$ cat src/rtl/fifo_wr_arbiter_pkg.sv
// Shared definitions for the capture-path FIFO write arbiter and its picker.
package fifo_wr_arbiter_pkg;

  typedef enum logic [1:0] {
    ST_IDLE = 2'd0,
    ST_HDR  = 2'd1,
    ST_DATA = 2'd2
  } arb_state_e;

  function automatic int src_idx_w(input int n);
    return (n > 1) ? $clog2(n) : 1;
  endfunction

  function automatic int hdr_flag_pos(input int w);
    return w - 1;
  endfunction

endpackage

$ cat src/rtl/fifo_wr_arbiter_rr_pick.sv
// Combinational winner selection: round-robin from last+1, or lowest index when RR=0.
module rr_pick
  import fifo_wr_arbiter_pkg::*;
#(
  parameter int N  = 3,
  parameter bit RR = 1'b1,
  localparam int IW = src_idx_w(N)
) (
  input  logic [N-1:0]  valid_i,
  input  logic [IW-1:0] last_i,
  output logic [N-1:0]  gnt_o,
  output logic [IW-1:0] idx_o
);

  logic [IW-1:0] cand_s;
  logic          hit_s;
  logic          found_s;

  // Scan candidates in priority order; the first valid one wins.
  always_comb begin
    gnt_o   = '0;
    idx_o   = '0;
    cand_s  = '0;
    hit_s   = 1'b0;
    found_s = 1'b0;
    for (int k = 0; k < N; k++) begin
      cand_s        = RR ? IW'((int'(last_i) + 1 + k) % N) : IW'(k);
      hit_s         = valid_i[cand_s] & ~found_s;
      found_s       = found_s | hit_s;
      gnt_o[cand_s] = gnt_o[cand_s] | hit_s;
      idx_o         = hit_s ? cand_s : idx_o;
    end
  end

endmodule

$ cat src/rtl/fifo_wr_arbiter.sv
// Merges N record-oriented sources onto one FIFO write port, switching owner only
// at record boundaries and optionally tagging each record with a source header.
module fifo_wr_arbiter
  import fifo_wr_arbiter_pkg::*;
#(
  parameter int W      = 8,
  parameter int N      = 3,
  parameter bit HDR_EN = 1'b1,
  parameter bit RR     = 1'b1
) (
  input  logic           clk_i,
  input  logic           reset_n_i,
  input  logic           en_i,
  input  logic [N*W-1:0] src_data_i,
  input  logic [N-1:0]   src_valid_i,
  input  logic [N-1:0]   src_last_i,
  output logic [N-1:0]   src_ready_o,
  output logic [W-1:0]   wr_data_o,
  output logic           wr_en_o,
  input  logic           wr_ready_i,
  output logic [N-1:0]   grant_o,
  output logic           busy_o
);

  localparam int IW = src_idx_w(N);
  localparam int HB = hdr_flag_pos(W);

  arb_state_e    state_q, state_d;
  logic [N-1:0]  grant_q, grant_d;
  logic [IW-1:0] gidx_q, gidx_d;
  logic [IW-1:0] last_q, last_d;
  logic [N-1:0]  pick_gnt_s;
  logic [IW-1:0] pick_idx_s;
  logic [W-1:0]  src_word_s [N];
  logic          xfer_s;

  for (genvar k = 0; k < N; k++) begin : g_word
    assign src_word_s[k] = src_data_i[k*W +: W];
  end

  rr_pick #(.N(N), .RR(RR)) u_pick (
    .valid_i (src_valid_i),
    .last_i  (last_q),
    .gnt_o   (pick_gnt_s),
    .idx_o   (pick_idx_s)
  );

  assign xfer_s  = wr_en_o & wr_ready_i;
  assign grant_o = grant_q;
  assign busy_o  = (state_q != ST_IDLE);

  // State register; last_q starts at N-1 so source 0 wins the first tie.
  always_ff @(posedge clk_i or negedge reset_n_i) begin
    if (!reset_n_i) begin
      state_q <= ST_IDLE;
      grant_q <= '0;
      gidx_q  <= '0;
      last_q  <= IW'(N - 1);
    end else begin
      state_q <= state_d;
      grant_q <= grant_d;
      gidx_q  <= gidx_d;
      last_q  <= last_d;
    end
  end

  // Next state: ownership changes only in IDLE, released on the last word.
  always_comb begin
    state_d = state_q;
    grant_d = grant_q;
    gidx_d  = gidx_q;
    last_d  = last_q;
    case (state_q)
      ST_IDLE: begin
        if (en_i && (src_valid_i != '0)) begin
          grant_d = pick_gnt_s;
          gidx_d  = pick_idx_s;
          state_d = HDR_EN ? ST_HDR : ST_DATA;
        end else begin
          state_d = ST_IDLE;
        end
      end
      ST_HDR: begin
        if (xfer_s) begin
          state_d = ST_DATA;
        end else begin
          state_d = ST_HDR;
        end
      end
      ST_DATA: begin
        if (xfer_s && src_last_i[gidx_q]) begin
          state_d = ST_IDLE;
          grant_d = '0;
          last_d  = gidx_q;
        end else begin
          state_d = ST_DATA;
        end
      end
      default: begin
        state_d = ST_IDLE;
        grant_d = '0;
      end
    endcase
  end

  // Outputs: header word in HDR, granted source passed straight through in DATA.
  always_comb begin
    src_ready_o = '0;
    wr_en_o     = 1'b0;
    wr_data_o   = '0;
    case (state_q)
      ST_HDR: begin
        wr_en_o           = 1'b1;
        wr_data_o[HB]     = 1'b1;
        wr_data_o[IW-1:0] = gidx_q;
      end
      ST_DATA: begin
        wr_en_o             = src_valid_i[gidx_q];
        wr_data_o           = src_word_s[gidx_q];
        src_ready_o[gidx_q] = wr_ready_i;
      end
      default: begin
        wr_en_o = 1'b0;
      end
    endcase
  end

endmodule

$ cat config.mk
export PLATFORM = ihp-sg13g2
export DESIGN_NAME = fifo_wr_arbiter
export DESIGN_NICKNAME = d
export VERILOG_FILES = /design/src/rtl/fifo_wr_arbiter_pkg.sv /design/src/rtl/fifo_wr_arbiter_rr_pick.sv /design/src/rtl/fifo_wr_arbiter.sv
export SDC_FILE = /design/constraint.sdc
export NUM_CORES = 1
export LEC_CHECK = 0
export ABC_AREA = 1
export BUFFER_PORTS_ARGS = -buffer_cell sg13g2_buf_4
export CAP_MARGIN = 30
export CORE_MARGIN = 24
export CORE_UTILIZATION = 35
export CTS_CLUSTER_DIAMETER = 40
export DETAILED_ROUTE_END_ITERATION = 16
export GPL_ROUTABILITY_DRIVEN = 0
export PLACE_DENSITY = 0.63
export SLEW_MARGIN = 20
export SYNTH_ARGS = -nofsm -noshare
export SYNTH_HDL_FRONTEND = slang
export SYNTH_SLANG_ARGS = --single-unit
export TNS_END_PERCENT = 1
$ cat constraint.sdc
create_clock -name clk_i -period 1.1 [get_ports clk_i]
set_input_delay 0.055 -clock clk_i [delete_from_list [all_inputs] [get_ports clk_i]]
set_output_delay 0.055 -clock clk_i [all_outputs]
set_load 0.02 [all_outputs]
* Word level (Yosys, flattened, before mapping)
Cells that the tools add are included.
Cells by class: mux-type cells 44, equal/unequal tests 4, divide/modulo/power cells 3, reductions and logical operators 12, magnitude comparators 9, add/subtract/negate cells 3, bitwise logic cells 13
Operators by type and width (count):
- 32-bit by 3-bit remainder unit with 32-bit output (second input constant) | 3
- 32-bit by 2-bit adder with 32-bit output (second input constant) | 1
- 32-bit by 3-bit adder with 32-bit output (second input constant) | 1
- 1-bit binary-select mux with 2-bit select | 8
- 8-bit binary-select mux with 2-bit select | 1
- 8-bit 2-to-1 mux | 2
- 1-bit 2-to-1 mux | 13
- 2-bit by 3-bit less-than comparator with 1-bit output (second input constant) | 4
- 2-bit 2-to-1 mux | 5
- 3-bit 2-to-1 mux | 3
- 3-bit case mux with 3 select lines | 1
- 1-bit demux with 2-bit select | 4
- 2-bit by 1-bit >= comparator with 1-bit output (second input constant) | 4
- 3-bit AND | 2
- 3-bit bitwise mux | 2
- 1-bit logical AND | 6
- 2-bit case mux with 3 select lines | 1
- 5-bit 2-to-1 mux | 1
- 2-bit inequality test (second input constant) | 2
- 1-bit OR | 4
- 1-bit case mux with 2 select lines | 2
- 2-bit case mux with 2 select lines | 1
- 2-bit AND reduction | 2
- 2-bit by 1-bit adder with 3-bit output (second input constant) | 1
- other kinds (10) | 14
Storage, ports and cells: flip-flop bits (word level) 9

* Logic depth before layout (Yosys ltp)
word-level depth 17, gate-level depth with buffers 11, gate-level depth less buffers 10

* By module
Synthesis repeated with hierarchy kept, for this count alone.
Unflattened totals: cells, all modules 139, area total of the unflattened synthesis 1567.5 µm²
Modules (own cells, without submodules):
- fifo_wr_arbiter | cells each 98, instances 1, area an instance 1201.0 µm²
- rr_pick | cells each 41, instances 1, area an instance 366.5 µm²

* Worst setup path before layout
Ideal clock, no wire load.
path kind reg-to-reg, start point register gidx_q[0], end point register grant_q[2], in the netlist grant_o[2], buffers on the path 1, data required time 981 ps, setup time 119 ps, data arrival time 881 ps, cell stages (with the launch flop) 11, period minus slack after synthesis 1000 ps, setup slack 100 ps, cells stage by stage dfrbpq_1 -> inv_4 -> nor2_2 -> buf_4 -> nand2_2 -> nand3_1 -> nand3_1 -> nand2_2 -> nand2_2 -> nand2_1 -> nand2_2
Between the ends: word-level cells in the longest chain between the ends 7, elaborated cells on any way between the ends 9, those cells by class eq/ne: 1; mux: 5; bitwise: 1; reduce/logical: 2
Ends and longest elaborated chain:
- from (decl) | line fifo_wr_arbiter.sv:30 | logic [IW-1:0] gidx_q, gidx_d;
- from (signal assigned) | line fifo_wr_arbiter.sv:62 | gidx_q <= gidx_d;
- 1-bit binary-select mux with 2-bit select | line fifo_wr_arbiter.sv:118 | wr_en_o = src_valid_i[gidx_q];
- 1-bit 2-to-1 mux (implied by the code) | line fifo_wr_arbiter.sv:118
- 1-bit case mux with 2 select lines | line fifo_wr_arbiter.sv:111 | case (state_q)
- 1-bit AND | line fifo_wr_arbiter.sv:48 | assign xfer_s = wr_en_o & wr_ready_i;
- 1-bit logical AND * | line fifo_wr_arbiter.sv:91 | if (xfer_s && src_last_i[gidx_q]) begin
- 2-bit inequality test (no source line) *
- 3-bit AND reduction (no source line) *
- to (signal assigned) | line fifo_wr_arbiter.sv:61 | grant_q <= grant_d;
- to (decl) | line fifo_wr_arbiter.sv:29 | logic [N-1:0] grant_q, grant_d;
Every way passes the cells marked *; elsewhere a longest branch is shown, timed or not. The select of a mux whose other input is x is not followed. A chain may end at the register's enable or synchronous reset.

* Worst setup path in the final report
start point register gidx_q[1], end point output port wr_data_o[4]
Between the ends: word-level cells in the longest chain between the ends 5
Ends and longest elaborated chain:
- 2-bit inverter with 3-bit output (implied by the code) | line fifo_wr_arbiter.sv:119 | wr_data_o = src_word_s[gidx_q];
- 8-bit binary-select mux with 2-bit select | line fifo_wr_arbiter.sv:119
- 8-bit 2-to-1 mux (implied by the code) (2 in a row) | line fifo_wr_arbiter.sv:119
- 5-bit 2-to-1 mux | line fifo_wr_arbiter.sv:111
- to (decl) | line fifo_wr_arbiter.sv:18 | output logic [W-1:0] wr_data_o,
No other way between the ends. The select of a mux whose other input is x is not followed.

==> results.toml <==
[outcome]
status = "complete, no violations"

[sta]
min_period_over_period_pct = 94.9
worst_slew_pin_slew_ns = 0.209
max_slew_margin_pct = 91.7
drv_fanout = 0
setup_slack_ns = 0.0565
worst_hold_slack_ns = 0.0596
setup_viol = 0
rsz0062_at_grt = "true"
drv_slew = 0
timing.fmax_mhz = 958
finalHoldViolCount = 0
finalClockSkew_ns = 0.00546
min_period_ns = 1.04

[grt]
overflow = 0
track_usage_pct = 5.15
grt_max_degree = 9
grt_pass1_wl_um = 7220
grt_pass1_vias = 1103
antenna_found_initial = 0

[final_layout]
drive_above_1_share_pct = 37.0
num_antenna_cells = 0
syn2layout_area_growth_pct = 57.4
fill_cells = 267
nNetsFinal = 246

[routing]
wl_metal3_um = 2130
routedWlPerCell_um = 23.2
wl_metal2_um = 2740
routed_via_density = 5.16
drt_pre_antenna_iters = 4
routed_wl_um = 4900
drtIter0Drc = 70
wl_metal4_um = 33
dr_total_vias = 1089
ant_nets = 0
drc = 0

[critical_path]
critical_path_required_ns = 1.04
r2r-end = "gidx_q[1]$_DFFE_PN0P_"
end_kind = "primary output"
arrival_ns = 0.99
r2r-start = "last_q[1]$_DFFE_PN1P_"
cp-start-kind = "register"
reg2reg_slack_ns = 0.07
worst-setup-path-type = "reg2out"
rr_worst_depth = 10
crit_fanout = 6

[power]
leakage_nw = 130
peakVddDrop_mv = 13.8
powerDensity_mw_per_mm2 = 925

[die]
core_mm2 = 0.00429
dieArea_mm2 = 0.0132
fp-row-count = 17
taps = 0
die_h_um = 115
die_w_um = 115
start_util_pct = 36.6
io_pins = 50

[synth]
synthMuxAreaShare_pct = 0
netlist_area_mm2 = 0.00157
yosys.area_share.simple_pct = 47.9
synth_compound_area_share_pct = 11.4
ys_seq_elements = 9
yosysSeqAreaShare_pct = 28.1
ys_types = 21
synthesis.nets = 173
synthXorXnorAreaFrac_pct = 0.926
yosys_warnings = 1
synth_comb_area_leader = "simple AND/OR/NAND/NOR gates"
synth_cells = 139
avgSynthCellArea_um2 = 11.3

[clock_tree]
insertion_delay_ns = 0.16
clk_pin_slew_ns = 0.06
clock_path_buffers = 2
cts_inserted_buffers = 3
cts_sinks = 9
cts_max_level = 1
cts_tree = "done"
cts-root-buf = "buf_2"

[placed_design]
port_buffers = 49
dp_hpwl_um = 4290
pre_cts_slack_ns = 0.0335

[job]
drv_cap = 0

[min_path]
hold_path_class = "in2reg"
hold-path-endpoint = "state_q[0]$_DFF_PN0_"
whs_path_depth = 2
worstHoldStart = "wr_ready_i"
-- synthesized netlist by cell type --
cell | number | share of area, %
nand3b_1 | 1 | 0.81
nor2_1 | 10 | 4.6
nor2b_1 | 7 | 4.1
o21ai_1 | 6 | 3.5
xnor2_1 | 1 | 0.93
inv_4 | 2 | 1.4
buf_4 | 2 | 1.9
nand2_2 | 6 | 4.2
nand2_1 | 46 | 21
buf_8 | 2 | 3.0
a22oi_1 | 5 | 3.5
buf_2 | 1 | 0.58
nor4_1 | 1 | 0.69
inv_2 | 2 | 0.93
a21o_1 | 2 | 1.6
dfrbpq_1 | 9 | 28
nor2_2 | 6 | 4.2
nand3_1 | 13 | 7.5
inv_1 | 11 | 3.8
a21oi_1 | 5 | 2.9
nor3_1 | 1 | 0.58
-- cell usage in the layout (no fill, tap or decap) --
cell / count
a22oi_1: 5
nand3_1: 13
nor2_1: 9
inv_1: 12
dfrbpq_2: 4
o21ai_1: 6
inv_2: 2
inv_4: 2
nor3_1: 1
nor2_2: 7
nor4_1: 1
buf_4: 49
nand2_2: 8
nand2_1: 44
a21oi_1: 5
nor2b_1: 7
nand3b_1: 1
dfrbpq_1: 5
buf_8: 3
buf_2: 3
a21o_1: 2
buf_1: 21
xnor2_1: 1
-- power breakdown --
group	internal, W	switching, W	total, W
Sequential	0.000642	0.0000927	0.000735
Combinational	0.000682	0.000741	0.00142
Clock	0.0000568	0.0000667	0.000124
Total	0.00138	0.000900	0.00228
-- state kept, by name, summed over array words and instances, names as in the netlist --
register,flops
gidx_q,2
grant_o,3
last_q,2
state_q,2
-- logic make-up (layout without fill, tap and decap cells) --
family	count (synthesis)	count (layout)
AO/OA/AOI/OAI	18	18
XOR/XNOR	1	1
buffers and inverters	20	92
flip-flops	9	9
AND/OR/NAND/NOR	91	91
-- metal layers --
| layer | vias to the layer above | share of wire, % | GRT usage [%] |
|---|---|---|---|
| Metal1 | 595 | - | - |
| Metal2 | 479 | 56 | 12.4 |
| Metal3 | 15 | 43 | 8.61 |
| Metal4 | 0 | 0.67 | 0 |
| Metal5 | - | 0 | 0 |
-- worst max-delay path, stage by stage (launching register included) --
cell and delay (ns):
dfrbpq_2 0.23, inv_2 0.05, nor2_2 0.10, buf_8 0.11
buf_1 0.09, nand2_1 0.06, a21oi_1 0.09, buf_4 0.12
-- worst max path at each step --
stage / from / to / slack, ns
3_5_place_dp: last_q[1]$_DFFE_PN1P_ / gidx_q[1]$_DFFE_PN0P_ / 0.03
3_3_place_gp: last_q[0]$_DFFE_PN0P_ / gidx_q[0]$_DFFE_PN0P_ / 0.09
6_report: gidx_q[1]$_DFFE_PN0P_ / wr_data_o[4] / 0.06
2_1_floorplan: gidx_q[0]$_DFFE_PN0P_ / grant_o[2]$_DFFE_PN0P_ / 0.1
4_1_cts: last_q[1]$_DFFE_PN1P_ / gidx_q[1]$_DFFE_PN0P_ / -0.0007
5_1_grt: last_q[1]$_DFFE_PN1P_ / gidx_q[1]$_DFFE_PN0P_ / -0.02
-- stage by stage --
stage / power, W / instance area (um^2) / util, % / std cells / TNS [ns]
2_1_floorplan: 0.00153 / 1570 / - / 139 / 0
3_3_place_gp: 0.00194 / 2270 / 53.0 / 194 / 0
3_5_place_dp: 0.00197 / 2270 / 53.0 / 194 / 0
4_1_cts: 0.00211 / 2310 / 53.9 / 198 / -0.000653
5_1_grt: 0.00246 / 2470 / 57.6 / 211 / -0.0568
6_report: 0.00228 / 2470 / 57.6 / 211 / 0
-- repair_timing --
| action | 4_1_cts | 5_1_grt |
|---|---|---|
| endpoints found under the hold margin | 0 | 0 |
| pin swaps | 0 | 6 |
| setup buffers | 0 | 13 |
| resized for setup | 3 | 10 |
| cloned | 0 | 0 |
| endpoints found under the setup margin | 8 | 11 |
| hold buffers | 0 | 0 |
-- area by class of cell --
type | instances | area, um^2 | area share, %
clock buffers | 3 | 27.2 | 1.10
flip-flops and latches | 9 | 448 | 18.2
clock inverters | 1 | 5.44 | 0.221
repair buffers | 73 | 934 | 37.9
inverters | 15 | 96.2 | 3.90
multi-input cells | 110 | 956 | 38.8
(Power assumes the default switching activity.)
